===== config.mk =====
export PLATFORM = ihp-sg13g2
export DESIGN_NAME = ahb_apb_bridge_mc_flat
export DESIGN_NICKNAME = d
export VERILOG_FILES = /design/src/rtl/ahb_apb_bridge_mc_pkg.sv /design/src/rtl/ahb_apb_bridge_mc_if.sv /design/src/rtl/ahb_apb_bridge_mc_decode.sv /design/src/rtl/ahb_apb_bridge_mc.sv /design/src/flat_wrapper.sv
export SDC_FILE = /design/constraint.sdc
export NUM_CORES = 1
export LEC_CHECK = 0
export BUFFER_PORTS_ARGS = -buffer_cell sg13g2_buf_2
export CAP_MARGIN = 20
export CORE_MARGIN = 20
export CORE_UTILIZATION = 39
export CTS_BUF_LIST = sg13g2_buf_4
export CTS_CLUSTER_SIZE = 7
export DETAILED_ROUTE_END_ITERATION = 10
export GPL_TIMING_DRIVEN = 0
export PLACE_DENSITY = 0.67
export SLEW_MARGIN = 20
export SYNTH_ARGS = -nofsm -noshare
export SYNTH_HDL_FRONTEND = slang
export SYNTH_HIERARCHICAL = 1
export SYNTH_SLANG_ARGS = --single-unit

===== constraint.sdc =====
create_clock -name Hclk -period 4.6 [get_ports Hclk]
set_input_delay 0.69 -clock Hclk [delete_from_list [all_inputs] [get_ports Hclk]]
set_output_delay 0.69 -clock Hclk [all_outputs]
set_load 0.02 [all_outputs]

===== src/rtl/ahb_apb_bridge_mc_pkg.sv =====
// Shared encodings for the multi-peripheral AHB-Lite to APB3 bridge:
// AHB transfer types, response codes and the bridge FSM states.
package ahb_apb_pkg;

  typedef enum logic [1:0] {
    HTRANS_IDLE   = 2'b00,
    HTRANS_BUSY   = 2'b01,
    HTRANS_NONSEQ = 2'b10,
    HTRANS_SEQ    = 2'b11
  } htrans_e;

  typedef enum logic [1:0] {
    HRESP_OKAY  = 2'b00,
    HRESP_ERROR = 2'b01
  } hresp_e;

  typedef enum logic [2:0] {
    ST_IDLE   = 3'd0,
    ST_WWAIT  = 3'd1,
    ST_SETUP  = 3'd2,
    ST_ACCESS = 3'd3,
    ST_ERR1   = 3'd4,
    ST_ERR2   = 3'd5
  } state_e;

  // NONSEQ and SEQ both carry a real transfer; IDLE and BUSY do not.
  function automatic logic is_active_trans(input logic [1:0] trans);
    return trans[1];
  endfunction

endpackage


===== src/rtl/ahb_apb_bridge_mc_if.sv =====
// Bus bundle for the bridge: AHB-Lite slave side plus APB3 master side.
// The bridge takes the slave modport, the driving environment the master one.
interface ahb_apb_bridge_mc_if #(
  parameter int ADDR_W  = 32,
  parameter int DATA_W  = 32,
  parameter int NUM_SLV = 3
);

  logic              Hwrite;
  logic              Hreadyin;
  logic [1:0]        Htrans;
  logic [ADDR_W-1:0] Haddr;
  logic [DATA_W-1:0] Hwdata;
  logic              Hreadyout;
  logic [1:0]        Hresp;
  logic [DATA_W-1:0] Hrdata;

  logic [NUM_SLV-1:0] Pselx;
  logic               Penable;
  logic               Pwrite;
  logic [ADDR_W-1:0]  Paddr;
  logic [DATA_W-1:0]  Pwdata;
  logic [DATA_W-1:0]  Prdata;
  logic               Pready;
  logic               Pslverr;

  modport slave (
    input  Hwrite, Hreadyin, Htrans, Haddr, Hwdata, Prdata, Pready, Pslverr,
    output Hreadyout, Hresp, Hrdata, Pselx, Penable, Pwrite, Paddr, Pwdata
  );

  modport master (
    output Hwrite, Hreadyin, Htrans, Haddr, Hwdata, Prdata, Pready, Pslverr,
    input  Hreadyout, Hresp, Hrdata, Pselx, Penable, Pwrite, Paddr, Pwdata
  );

endinterface


===== src/rtl/ahb_apb_bridge_mc_decode.sv =====
// Combinational peripheral decoder: maps an AHB address onto one of NUM_SLV
// equally sized regions starting at BASE and flags addresses outside them.
module apb_addr_decode #(
  parameter int                ADDR_W      = 32,
  parameter int                NUM_SLV     = 3,
  parameter logic [ADDR_W-1:0] BASE        = 32'h8000_0000,
  parameter int                REGION_LOG2 = 24,
  parameter int                IDX_W       = (NUM_SLV > 1) ? $clog2(NUM_SLV) : 1
) (
  input  logic [ADDR_W-1:0] haddr,
  output logic              valid,
  output logic [IDX_W-1:0]  idx
);

  logic [ADDR_W-1:0] offset_s;
  logic [ADDR_W-1:0] region_s;

  // Region number is compared at full width so aliasing high regions
  // can never fold back onto a real peripheral.
  always_comb begin
    offset_s = haddr - BASE;
    region_s = offset_s >> REGION_LOG2;
    valid    = (haddr >= BASE) && (region_s < ADDR_W'(NUM_SLV));
    idx      = region_s[IDX_W-1:0];
  end

endmodule


===== src/rtl/ahb_apb_bridge_mc.sv =====
// AHB-Lite slave to APB3 master bridge serving NUM_SLV peripherals from one
// AHB slot, with Pready wait states, Pslverr mapping and a two-cycle ERROR
// response for unmapped addresses.
module ahb_apb_bridge_mc
  import ahb_apb_pkg::*;
#(
  parameter int                ADDR_W      = 32,
  parameter int                DATA_W      = 32,
  parameter int                NUM_SLV     = 3,
  parameter logic [ADDR_W-1:0] BASE        = 32'h8000_0000,
  parameter int                REGION_LOG2 = 24
) (
  input logic                  Hclk,
  input logic                  Hreset,
  ahb_apb_bridge_mc_if.slave   bus
);

  localparam int IDX_W = (NUM_SLV > 1) ? $clog2(NUM_SLV) : 1;
  localparam logic [NUM_SLV-1:0] SEL_LSB = NUM_SLV'(1);

  state_e             state_r;
  state_e             state_nxt_s;
  logic [ADDR_W-1:0]  addr_r;
  logic               write_r;
  logic [IDX_W-1:0]   idx_r;
  logic [DATA_W-1:0]  wdata_r;
  logic [DATA_W-1:0]  rdata_r;

  logic               dec_valid_s;
  logic [IDX_W-1:0]   dec_idx_s;
  logic               hreadyout_s;
  logic [1:0]         hresp_s;
  logic               accept_s;
  logic               apb_active_s;
  logic               rd_done_s;

  apb_addr_decode #(
    .ADDR_W      (ADDR_W),
    .NUM_SLV     (NUM_SLV),
    .BASE        (BASE),
    .REGION_LOG2 (REGION_LOG2),
    .IDX_W       (IDX_W)
  ) u_decode (
    .haddr (bus.Haddr),
    .valid (dec_valid_s),
    .idx   (dec_idx_s)
  );

  // Where a freshly accepted transfer goes, identical from IDLE, ACCESS and ERR2.
  function automatic state_e accept_target(input logic valid, input logic wr);
    if (!valid) begin
      return ST_ERR1;
    end else if (wr) begin
      return ST_WWAIT;
    end else begin
      return ST_SETUP;
    end
  endfunction

  // AHB handshake outputs as a function of state and the APB completion.
  always_comb begin
    hreadyout_s = 1'b1;
    hresp_s     = HRESP_OKAY;
    case (state_r)
      ST_IDLE:  hreadyout_s = 1'b1;
      ST_WWAIT: hreadyout_s = 1'b0;
      ST_SETUP: hreadyout_s = 1'b0;
      ST_ACCESS: begin
        if (!bus.Pready) begin
          hreadyout_s = 1'b0;
        end else if (bus.Pslverr) begin
          hreadyout_s = 1'b0;
          hresp_s     = HRESP_ERROR;
        end else begin
          hreadyout_s = 1'b1;
        end
      end
      ST_ERR1: begin
        hreadyout_s = 1'b0;
        hresp_s     = HRESP_ERROR;
      end
      ST_ERR2: begin
        hreadyout_s = 1'b1;
        hresp_s     = HRESP_ERROR;
      end
      default: hreadyout_s = 1'b1;
    endcase
  end

  assign accept_s = is_active_trans(bus.Htrans) && bus.Hreadyin && hreadyout_s;

  // Next-state selection; completion cycles may chain straight into a new transfer.
  always_comb begin
    state_nxt_s = state_r;
    case (state_r)
      ST_IDLE: begin
        if (accept_s) begin
          state_nxt_s = accept_target(dec_valid_s, bus.Hwrite);
        end else begin
          state_nxt_s = ST_IDLE;
        end
      end
      ST_WWAIT: state_nxt_s = ST_SETUP;
      ST_SETUP: state_nxt_s = ST_ACCESS;
      ST_ACCESS: begin
        if (!bus.Pready) begin
          state_nxt_s = ST_ACCESS;
        end else if (bus.Pslverr) begin
          state_nxt_s = ST_ERR2;
        end else if (accept_s) begin
          state_nxt_s = accept_target(dec_valid_s, bus.Hwrite);
        end else begin
          state_nxt_s = ST_IDLE;
        end
      end
      ST_ERR1: state_nxt_s = ST_ERR2;
      ST_ERR2: begin
        if (accept_s) begin
          state_nxt_s = accept_target(dec_valid_s, bus.Hwrite);
        end else begin
          state_nxt_s = ST_IDLE;
        end
      end
      default: state_nxt_s = ST_IDLE;
    endcase
  end

  // FSM state register.
  always_ff @(posedge Hclk or posedge Hreset) begin
    if (Hreset) begin
      state_r <= ST_IDLE;
    end else begin
      state_r <= state_nxt_s;
    end
  end

  // Address-phase capture of address, direction and decoded peripheral.
  always_ff @(posedge Hclk or posedge Hreset) begin
    if (Hreset) begin
      addr_r  <= '0;
      write_r <= 1'b0;
      idx_r   <= '0;
    end else if (accept_s) begin
      addr_r  <= bus.Haddr;
      write_r <= bus.Hwrite;
      idx_r   <= dec_idx_s;
    end
  end

  // Write data arrives one cycle after the address phase.
  always_ff @(posedge Hclk or posedge Hreset) begin
    if (Hreset) begin
      wdata_r <= '0;
    end else if (state_r == ST_WWAIT) begin
      wdata_r <= bus.Hwdata;
    end
  end

  assign rd_done_s = (state_r == ST_ACCESS) && bus.Pready && !write_r;

  // Read data holding register so Hrdata stays defined between reads.
  always_ff @(posedge Hclk or posedge Hreset) begin
    if (Hreset) begin
      rdata_r <= '0;
    end else if (rd_done_s) begin
      rdata_r <= bus.Prdata;
    end
  end

  assign apb_active_s  = (state_r == ST_SETUP) || (state_r == ST_ACCESS);

  assign bus.Hreadyout = hreadyout_s;
  assign bus.Hresp     = hresp_s;
  assign bus.Hrdata    = rd_done_s ? bus.Prdata : rdata_r;
  assign bus.Pselx     = apb_active_s ? (SEL_LSB << idx_r) : '0;
  assign bus.Penable   = (state_r == ST_ACCESS);
  assign bus.Pwrite    = write_r;
  assign bus.Paddr     = addr_r;
  assign bus.Pwdata    = wdata_r;

endmodule

===== src/flat_wrapper.sv =====
// flat-port wrapper written by rule: the top's interface ports become plain ports
module ahb_apb_bridge_mc_flat import ahb_apb_pkg::*;
#(
  parameter int                ADDR_W      = 32,
  parameter int                DATA_W      = 32,
  parameter int                NUM_SLV     = 3,
  parameter logic [ADDR_W-1:0] BASE        = 32'h8000_0000,
  parameter int                REGION_LOG2 = 24
)
  (Hclk, Hreset, bus_Hwrite, bus_Hreadyin, bus_Htrans, bus_Haddr, bus_Hwdata, bus_Prdata, bus_Pready, bus_Pslverr, bus_Hreadyout, bus_Hresp, bus_Hrdata, bus_Pselx, bus_Penable, bus_Pwrite, bus_Paddr, bus_Pwdata);
  ahb_apb_bridge_mc_if #(.ADDR_W(ADDR_W), .DATA_W(DATA_W), .NUM_SLV(NUM_SLV)) bus_i ();
  input logic Hclk;
  input logic Hreset;
  input wire logic [$bits(bus_i.Hwrite)-1:0] bus_Hwrite;
  input wire logic [$bits(bus_i.Hreadyin)-1:0] bus_Hreadyin;
  input wire logic [$bits(bus_i.Htrans)-1:0] bus_Htrans;
  input wire logic [$bits(bus_i.Haddr)-1:0] bus_Haddr;
  input wire logic [$bits(bus_i.Hwdata)-1:0] bus_Hwdata;
  input wire logic [$bits(bus_i.Prdata)-1:0] bus_Prdata;
  input wire logic [$bits(bus_i.Pready)-1:0] bus_Pready;
  input wire logic [$bits(bus_i.Pslverr)-1:0] bus_Pslverr;
  output wire logic [$bits(bus_i.Hreadyout)-1:0] bus_Hreadyout;
  output wire logic [$bits(bus_i.Hresp)-1:0] bus_Hresp;
  output wire logic [$bits(bus_i.Hrdata)-1:0] bus_Hrdata;
  output wire logic [$bits(bus_i.Pselx)-1:0] bus_Pselx;
  output wire logic [$bits(bus_i.Penable)-1:0] bus_Penable;
  output wire logic [$bits(bus_i.Pwrite)-1:0] bus_Pwrite;
  output wire logic [$bits(bus_i.Paddr)-1:0] bus_Paddr;
  output wire logic [$bits(bus_i.Pwdata)-1:0] bus_Pwdata;
  assign bus_i.Hwrite = bus_Hwrite;
  assign bus_i.Hreadyin = bus_Hreadyin;
  assign bus_i.Htrans = bus_Htrans;
  assign bus_i.Haddr = bus_Haddr;
  assign bus_i.Hwdata = bus_Hwdata;
  assign bus_i.Prdata = bus_Prdata;
  assign bus_i.Pready = bus_Pready;
  assign bus_i.Pslverr = bus_Pslverr;
  assign bus_Hreadyout = bus_i.Hreadyout;
  assign bus_Hresp = bus_i.Hresp;
  assign bus_Hrdata = bus_i.Hrdata;
  assign bus_Pselx = bus_i.Pselx;
  assign bus_Penable = bus_i.Penable;
  assign bus_Pwrite = bus_i.Pwrite;
  assign bus_Paddr = bus_i.Paddr;
  assign bus_Pwdata = bus_i.Pwdata;
  ahb_apb_bridge_mc #(.ADDR_W(ADDR_W), .DATA_W(DATA_W), .NUM_SLV(NUM_SLV), .BASE(BASE), .REGION_LOG2(REGION_LOG2)) u_core (.Hclk(Hclk), .Hreset(Hreset), .bus(bus_i));
endmodule

==> results of run 1 <==
[placed cells by master (no fill, tap or decap), types with 2 or more instances in the layout]
cell	count
buf_16	4
mux2_1	94
a21oi_1	3
nor3_1	4
o21ai_1	2
buf_1	34
buf_4	17
dfrbpq_1	102
inv_1	15
nand3b_1	2
nor2b_1	5
a21o_1	5
mux2_2	5
or2_1	2
nand2b_1	2
nand2_1	3
buf_2	207
buf_8	4
nor2_1	3
[synthesized netlist by cell type (all sizes together), types with 2 or more instances]
cell,number,area (um2)
nor3,5,52.6
nor2,4,32.7
nand3b,2,25.4
nand2,3,21.8
inv,5,27.2
mux2,99,1810
a21o,5,63.5
nand2b,2,18.1
dfrbpq,102,5000
buf,16,337
nor2b,5,45.4
o21ai,2,18.1
or2,2,18.1
a21oi,4,41.7
[routing by layer]
layer   GRT usage  share of wire
Metal2      0.165           0.52
Metal3      0.116           0.48
Metal4          0         0.0032
Metal5          0              0
[kinds of logic after synthesis]
group                  Yosys count  share of synthesized area
buffers and inverters           21                     0.0478
multiplexers                    99                      0.237
AO/OA/AOI/OAI                   13                     0.0195
flip-flops                     102                      0.656
AND/OR/NAND/NOR                 28                     0.0355
XOR/XNOR                         2                    0.00381
other                            1                   0.000952
[sequential cells by signal (all words and copies together), names as in the netlist]
name and count:
u_core/bus.Paddr 32, u_core/bus.Pwrite 1, u_core/idx_r 2, u_core/bus.Pwdata 32
u_core/state_r 3, u_core/rdata_r 32
[final cells by class]
class                           count  area, um2
Clock inverter                     10       54.4
Timing Repair Buffer              233       2060
Multi-Input combinational cell    142       2250
Buffer                             16        337
Sequential cell                   102       5000
Inverter                            5       27.2
Fill cell                        1026       8960
Tie cell                            1       7.26
Clock buffer                       17        247
[path summary, 6_finish.rpt]
| check | from | to | slack [ns] | cells past startpoint |
|---|---|---|---|---|
| max in group asynchronous | Hreset | u_core/bus.Pwdata[18]$_DFFE_PP0P_ | 3.05 | 6 |
| worst max register to register | u_core/state_r[1]$_DFF_PP0_ | u_core/bus.Paddr[18]$_DFFE_PP0P_ | 2.55 | 10 |
| worst min-delay path | u_core/bus.Paddr[8]$_DFFE_PP0P_ | u_core/bus.Paddr[8]$_DFFE_PP0P_ | 0.32 | 1 |
| worst min register to register | u_core/bus.Paddr[8]$_DFFE_PP0P_ | u_core/bus.Paddr[8]$_DFFE_PP0P_ | 0.32 | 1 |
| min in group asynchronous | Hreset | u_core/bus.Paddr[31]$_DFFE_PP0P_ | 0.92 | 4 |
| worst max-delay path | u_core/state_r[1]$_DFF_PP0_ | bus_Hrdata[10] | 1.86 | 8 |
[stage by stage]
step	std cells	total power (W)	area, um2	worst slack (ns)
after floorplan	266	0.00277	7620	1.95
after global placement	471	0.00328	9480	1.32
after detailed placement	499	0.00331	9690	1.89
after CTS	526	0.00364	9990	1.80
after global routing	526	0.00377	9990	1.67
final	526	0.00360	9990	1.86
[power by group through the flow]
stage / Combinational [W] / Clock [W] / Sequential (W)
floorplan: 0.000673 / 0 / 0.00210
global placement: 0.00132 / 0 / 0.00195
detailed placement: 0.00136 / 0 / 0.00195
CTS: 0.00136 / 0.000344 / 0.00194
global route: 0.00143 / 0.000371 / 0.00197
finish: 0.00133 / 0.000331 / 0.00194
[critical path, delay by kind of cell, from the launching register on]
family | cells | cell delay (ns)
buf+inv | 5 | 0.72
flops | 1 | 0.22
mux | 1 | 0.23
simple gates | 2 | 0.59
==> impl_metrics.toml, run 1 <==
[logic_synthesis]
syn_nets = 370
synth-seq-cells = 102
synth_area_per_cell_um2 = 28.7
synthCells = 266
ys_types = 31
netlist_area_um2 = 7620
yosys_warnings = 5
ys.flop_type = "dfrbpq_1"
ys_seq_area_frac = 0.656

[hold_path]
holdCritPathClass = "register to register"

[power_and_ir_drop]
netSwitchingFraction = 0.269
internal_power_w = 0.00263
p_seq_frac = 0.537
power.clock.fraction = 0.092
combPwrFrac = 0.370
p_switching_w = 0.000968
peakVddDrop_mv = 2.69
p_per_area_nw_per_um2 = 361
p_leak_nw = 633

[clock_network]
clk_pin_slew_ns = 0.05
cts.sinks = 102
postCtsSetupRepairBufs = 0
cts_root_buffer = "buf_4"
ctsHoldBuffers = 0
cts_resized = 0
numCtsBuffers = 17
cts_tree = "done"
h-tree-depth = 4
cts_buffer_depth = 2
clk_latency_ns = 0.29

[floorplan]
rows = 36
dieHeight_um = 180
start_util = 0.402
coreArea_um2 = 18900
num_io_pins = 208
fp.dieArea_um2 = 32300
n_tap_cell = 0
fp.dieW_um = 180

[routing]
post_drt_wl_per_cell_um = 32.4
drtAntennaViolNets = 0
wl_metal2_um = 8840
dr_wl_metal4_um = 55
drt_iter0_markers = 84
post_drt_via_cell_ratio = 5.37
drtPass1Iterations = 4
drc = 0
metal3_length_um = 8170
vias = 2827
finalWirelength_um = 17100

[setup_path]
cp_data_arrival_time_ns = 2.05
endpoint_kind = "primary output"
critPathKind = "register to primary output"
crit_top_cell = "buf_1"
start_kind = "register"
cpPeakStageDelay_ns = 0.35
crit_path_max_fanout = 8
crit_chain = "buf_16 > buf_1 > nand3_1 > nor3_2 > buf_8 > buf_1 > mux2_1 > buf_2"
critPathRequiredTime_ns = 3.91
critical_path.slowest_cell = "nor3_2"

[grt]
grt_pass1_wl_um = 23800
grt_max_degree = 17
grt_pass1_vias = 3120
antenna_found_initial = 0
gr-usage-all-layers = 0.0690
grt-ovfl-total = 0

[sta]
setup-violations-final = 0
max_freq_ghz = 0.364
slew_headroom = 0.859
fin_worst_skew_ns = 0.00542
period_minus_slack_ns = 2.74
drv_fanout = 1
rsz0062_at_grt = "false"
hold_viol = 0
fin_hold_ws_ns = 0.319
finalSetupTns_ns = 0
period_share = 0.596
worst_slew_pin_slew_ns = 0.354
drv_slew = 0

[finish]
antenna_cells = 0
fin_util = 0.527
layout-drive-gt1-share = 0.456
final_net_count = 622
area_delta_synth_final_pct = 31.0

[placement]
dpl.hpwl_um = 14300
gp_congestion = 0.558
io_buffers = 205

[outcome]
violations = "max-fanout violations"
outcome = "finished, violations left"

[flow_run]
drv_cap = 0
Note: power is estimated with default switching activity, not from simulation.
==> inputs of run 2 (changes only) <==
ABC_AREA = 1   (was default)
PLACE_DENSITY = 0.7   (was 0.67)
clock period = 2.3 ns   (was 4.6 ns; I/O delays follow)
==> run 2 against run 1 <==
Effect of this change:
- the run still ends with max-fanout violations unresolved
- first-iteration DRC count rose by 20%
- synthesized cell count grew 30%
- power rose by 91%
- sequential cell count stayed put
- sequential power up 96%
- wire length is 6.2% higher
- combinational power up 80%
- global-route usage up 0.50 points
- cell count grew 16%
- via count up 13%
- largest cell class unchanged
==> impl_metrics.toml, run 2 <==
[outcome]
outcome = "finished, violations left"
violations = "max-fanout violations"

[power_and_ir_drop]
total_power_w = 0.00688
p_per_area_nw_per_um2 = 680
p_seq_frac = 0.553
peakVddDrop_mv = 7.07
p_leak_nw = 628
power.clock.fraction = 0.098
netSwitchingFraction = 0.278
p_switching_w = 0.00191
internal_power_w = 0.00496
combPwrFrac = 0.349

[grt]
grt-ovfl-total = 0
grt_pass1_wl_um = 26700
antenna_found_initial = 0
gr-usage-all-layers = 0.0741
grt_max_degree = 17
grt_pass1_vias = 3502

[finish]
layout_common_cells = "buf_2, dfrbpq_1, mux2_1"
layout-drive-gt1-share = 0.413
antenna_cells = 0
final_common_cell = "buf_2"
area_delta_synth_final_pct = 30.9
final_net_count = 706

[routing]
drc = 0
drtPass1Iterations = 4
wl_metal2_um = 10100
drt_iter0_markers = 101
dr_wl_metal4_um = 107
post_drt_via_cell_ratio = 5.26
drtAntennaViolNets = 0
vias = 3207
finalWirelength_um = 18100
post_drt_wl_per_cell_um = 29.7
metal3_length_um = 7930

[logic_synthesis]
yosys_warnings = 5
synth-seq-cells = 102
synth.top_cell.area_share = 0.647
netlist_area_um2 = 7720
synth.area.top_cells = "dfrbpq_1, mux2_1, nand2_1, o21ai_1, inv_1"
synth_area_per_cell_um2 = 22.3
synth_commonest_cells = "dfrbpq_1, mux2_1, nand2_1"
ys_types = 23
ys_seq_area_frac = 0.647
ys.flop_type = "dfrbpq_1"
yosys.area.top_type = "dfrbpq_1"
synth_most_common_cell = "dfrbpq_1"
syn_nets = 451
synthCells = 347

[setup_path]
critPathRequiredTime_ns = 1.96
critPathKind = "register to primary output"
cpPeakStageDelay_ns = 0.24
crit_path_max_fanout = 8
endpoint_kind = "primary output"
start_kind = "register"
critical_path.slowest_cell = "dfrbpq_1"
crit_chain = "inv_4 > nand2_2 > nor2_2 > nand2_2 > buf_8 > buf_1 > mux2_1 > buf_2"
cp_data_arrival_time_ns = 1.56
crit_top_cell = "nand2_2"

[clock_network]
cts.sinks = 102
cts_buffer_depth = 2
cts_tree = "done"
ctsHoldBuffers = 0
postCtsSetupRepairBufs = 0
clk_pin_slew_ns = 0.05
h-tree-depth = 4
cts_root_buffer = "buf_4"
cts_resized = 0
numCtsBuffers = 17
clk_latency_ns = 0.30

[sta]
slew_headroom = 0.870
hold_viol = 0
finalSetupTns_ns = 0
drv_slew = 0
rsz0062_at_grt = "false"
setup-violations-final = 0
max_freq_ghz = 0.525
drv_fanout = 1
period_minus_slack_ns = 1.90
fin_worst_skew_ns = 0.00469
worst_slew_pin_slew_ns = 0.326
period_share = 0.827

[hold_path]
holdCritPathClass = "input port to register"

[floorplan]
num_io_pins = 208
dieHeight_um = 181
fp.dieW_um = 181
coreArea_um2 = 19100
n_tap_cell = 0
fp.dieArea_um2 = 32700
start_util = 0.405
rows = 36

[placement]
dpl.hpwl_um = 15100
io_buffers = 205
gp_congestion = 0.595

[flow_run]
drv_cap = 0
-- run 2: layout make-up --
class                           count  area, um2
Sequential cell                   102       5000
Clock inverter                     10       54.4
Buffer                             18        319
Tie cell                            1       7.26
Fill cell                        1063       8960
Timing Repair Buffer              236       2080
Clock buffer                       17        247
Multi-Input combinational cell    181       2150
Inverter                           45        254
-- run 2: worst paths after layout --
check | from | end | slack [ns] | cells after the start
min in group asynchronous | Hreset | u_core/bus.Pwrite$_DFFE_PP0P_ | 0.41 | 3
max reg2reg | u_core/state_r[0]$_DFF_PP0_ | u_core/bus.Paddr[9]$_DFFE_PP0P_ | 0.70 | 10
max | u_core/state_r[2]$_DFF_PP0_ | bus_Hrdata[11] | 0.40 | 8
min reg2reg | u_core/bus.Paddr[3]$_DFFE_PP0P_ | u_core/bus.Paddr[3]$_DFFE_PP0P_ | 0.29 | 2
max in group asynchronous | Hreset | u_core/bus.Pwdata[19]$_DFFE_PP0P_ | 1.32 | 5
min | bus_Haddr[7] | u_core/bus.Paddr[7]$_DFFE_PP0P_ | 0.22 | 3
-- run 2: cell families (layout without fill, tap and decap cells) --
| kind of cell | Yosys count | after routing | synth area share |
|---|---|---|---|
| compound gates | 39 | 39 | 0.0458 |
| buf+inv | 63 | 326 | 0.0740 |
| flops | 102 | 102 | 0.647 |
| mux | 64 | 64 | 0.151 |
| other cells | 1 | 1 | 0.000940 |
| simple gates | 78 | 78 | 0.0815 |
-- run 2: layer usage --
layer,global-route usage,vias to the layer above,share of wire
Metal3,0.116,26,0.44
Metal5,0,-,0
Metal1,-,1716,-
Metal2,0.189,1465,0.56
Metal4,0,0,0.0059
-- run 2: worst max-delay path, delay by kind of cell, from the launching register on --
family,cells,cell delay (ns)
muxes,1,0.20
buffers and inverters,4,0.46
and+or+nand+nor,3,0.37
DFF,1,0.24
-- run 2: through the flow --
step | hold slack [ns] | instances | setup slack [ns] | instance area, um2 | utilization
floorplan | 0.291 | 347 | 0.855 | 7730 | -
global placement | 0.275 | 552 | 0.440 | 9590 | 0.503
detailed placement | 0.281 | 583 | 0.569 | 9810 | 0.514
CTS | 0.196 | 610 | 0.346 | 10100 | 0.530
global route | 0.167 | 610 | 0.234 | 10100 | 0.530
finish | 0.216 | 610 | 0.397 | 10100 | 0.530
-- run 2: power by group through the flow --
stage                     clock network, W  logic (W)  registers, W
after detailed placement                 0    0.00244       0.00385
after global routing              0.000755    0.00260       0.00387
final                             0.000674    0.00240       0.00380
after floorplan                          0    0.00113       0.00410
after CTS                         0.000699    0.00245       0.00381
after global placement                   0    0.00236       0.00382
==> inputs of run 3 (changes only) <==
PLACE_DENSITY = 0.67   (was 0.7)
clock period = 2 ns   (was 2.3 ns; I/O delays follow)
==> run 3 against run 2 <==
Effect of this change:
- power increased by 15%
- worst setup slack worse by 0.24 ns
- the run still ends with max-fanout violations unresolved
- clock power rose by 14%
- core utilization is 0.20 points higher
- first-iteration DRC count increased by 5.0%
==> impl_metrics.toml, run 3 (same netlist as run 2, synthesis figures left out) <==
[finish]
multi_input_area_um2 = 2150
ff_latch_area_um2 = 5000
final_net_count = 709
final_common_cell = "buf_2"
antenna_cells = 0
nFillCells = 1068
layout-drive-gt1-share = 0.413
fin_area_um2 = 10100
area_delta_synth_final_pct = 31.4
layout_common_cells = "buf_2, dfrbpq_1, mux2_1"

[sta]
worst_slew_pin_slew_ns = 0.314
period_minus_slack_ns = 1.84
fin_worst_skew_ns = 0.00822
finalSetupTns_ns = 0
max_freq_ghz = 0.544
setup-violations-final = 0
rsz0062_at_grt = "false"
drv_fanout = 1
period_share = 0.919
slew_headroom = 0.875
hold_viol = 0
drv_slew = 0

[outcome]
outcome = "finished, violations left"
violations = "max-fanout violations"

[clock_network]
clk_pin_slew_ns = 0.06
cts_tree = "done"
cts.sinks = 102
cts_root_buffer = "buf_4"
cts_buffer_depth = 2
h-tree-depth = 4
numCtsBuffers = 17
clk_latency_ns = 0.30

[floorplan]
fp.dieArea_um2 = 32700
coreArea_um2 = 19100
n_tap_cell = 0
num_io_pins = 208
fp.dieW_um = 181
rows = 36
dieHeight_um = 181
start_util = 0.405

[routing]
drt_iter0_markers = 106
drc = 0
dr_wl_metal4_um = 142
finalWirelength_um = 18400
wl_metal2_um = 9880
post_drt_wl_per_cell_um = 30.1
drtAntennaViolNets = 0
metal3_length_um = 8420
post_drt_via_cell_ratio = 5.30
drtPass1Iterations = 5
vias = 3249

[grt]
gr-usage-all-layers = 0.0762
grt_pass1_wl_um = 27500
antenna_found_initial = 0
grt_max_degree = 17
grt_pass1_vias = 3601
grt-ovfl-total = 0

[placement]
dpl.hpwl_um = 15500
gp_congestion = 0.605
io_buffers = 205
placed_cell_area_um2 = 9820

[setup_path]
start_kind = "register"
crit_chain = "inv_4 > nand2_2 > nor2_2 > nand2_2 > buf_8 > buf_8 > buf_1 > mux2_1 > buf_2"
critical_path.slowest_cell = "dfrbpq_1"
critPathKind = "register to primary output"
cp_data_arrival_time_ns = 1.54
critPathBufInv = 5
crit_path_max_fanout = 8
critPathRequiredTime_ns = 1.70
cpPeakStageDelay_ns = 0.24
crit_family = "buffers and inverters"
endpoint_kind = "primary output"

[flow_run]
drv_cap = 0

[power_and_ir_drop]
p_per_area_nw_per_um2 = 781
total_power_w = 0.00793
peakVddDrop_mv = 9.59
p_leak_nw = 626

[hold_path]
holdCritPathClass = "input port to register"
-- run 3: cell count changes in the layout (fill, tap and decap cells not counted) --
cell / before / now
buf_8: 8 / 9
buf_1: 35 / 37
-- run 3: worst register-to-register path: cells and delay by family (launching register included) --
kind                   cells  stage delay, ns
AOI/OAI and AO/OA          1            0.05
buffers and inverters      4            0.73
DFF                        1            0.26
and+or+nand+nor            5            0.43
-- run 3: report_power, final --
part / switching [W] / internal (W)
Sequential: 0.000279 / 0.00410
Combinational: 0.00149 / 0.00129
Clock: 0.000439 / 0.000326
-- run 3: path summary, 6_finish.rpt --
path | from | end | slack [ns] | depth (start not counted)
setup / recovery | u_core/state_r[2]$_DFF_PP0_ | bus_Hrdata[24] | 0.16 | 9
hold / removal | bus_Haddr[14] | u_core/bus.Paddr[14]$_DFFE_PP0P_ | 0.17 | 3
setup reg to reg | u_core/state_r[0]$_DFF_PP0_ | u_core/bus.Paddr[16]$_DFFE_PP0P_ | 0.41 | 10
hold reg to reg | u_core/bus.Paddr[8]$_DFFE_PP0P_ | u_core/bus.Paddr[8]$_DFFE_PP0P_ | 0.30 | 2
max in group asynchronous | Hreset | u_core/bus.Pwdata[31]$_DFFE_PP0P_ | 0.92 | 6
min in group asynchronous | Hreset | u_core/rdata_r[16]$_DFF_PP0_ | 0.37 | 3
-- run 3: routing by layer --
layer,part of all wire,track usage
Metal3,0.46,0.126
Metal5,0,0
Metal4,0.0077,0
Metal2,0.54,0.185
-- run 3: repair_timing --
| action | CTS | global route |
|---|---|---|
| setup endpoints to repair | 0 | 24 |
| resized for setup | 0 | 0 |
| hold buffers | 0 | 0 |
| setup buffers | 0 | 2 |
-- run 3: cell type report --
class / instances / share of cell area
Inverter: 45 / 0.0250
Sequential cell: 102 / 0.492
Clock buffer: 17 / 0.0243
Multi-Input combinational cell: 181 / 0.212
Tie cell: 1 / 0.000715
Clock inverter: 10 / 0.00536
Buffer: 18 / 0.0315
Timing Repair Buffer: 239 / 0.209
-- run 3: through the flow --
step           std cells  hold slack [ns]  worst slack (ns)   util
2_1_floorplan        347            0.291             0.600      -
6_report             613            0.167             0.162  0.532
5_1_grt              613            0.125            0.0420  0.532
3_3_place_gp         552            0.276             0.170  0.503
3_5_place_dp         584            0.281             0.349  0.515
4_1_cts              611            0.156            0.0871  0.531
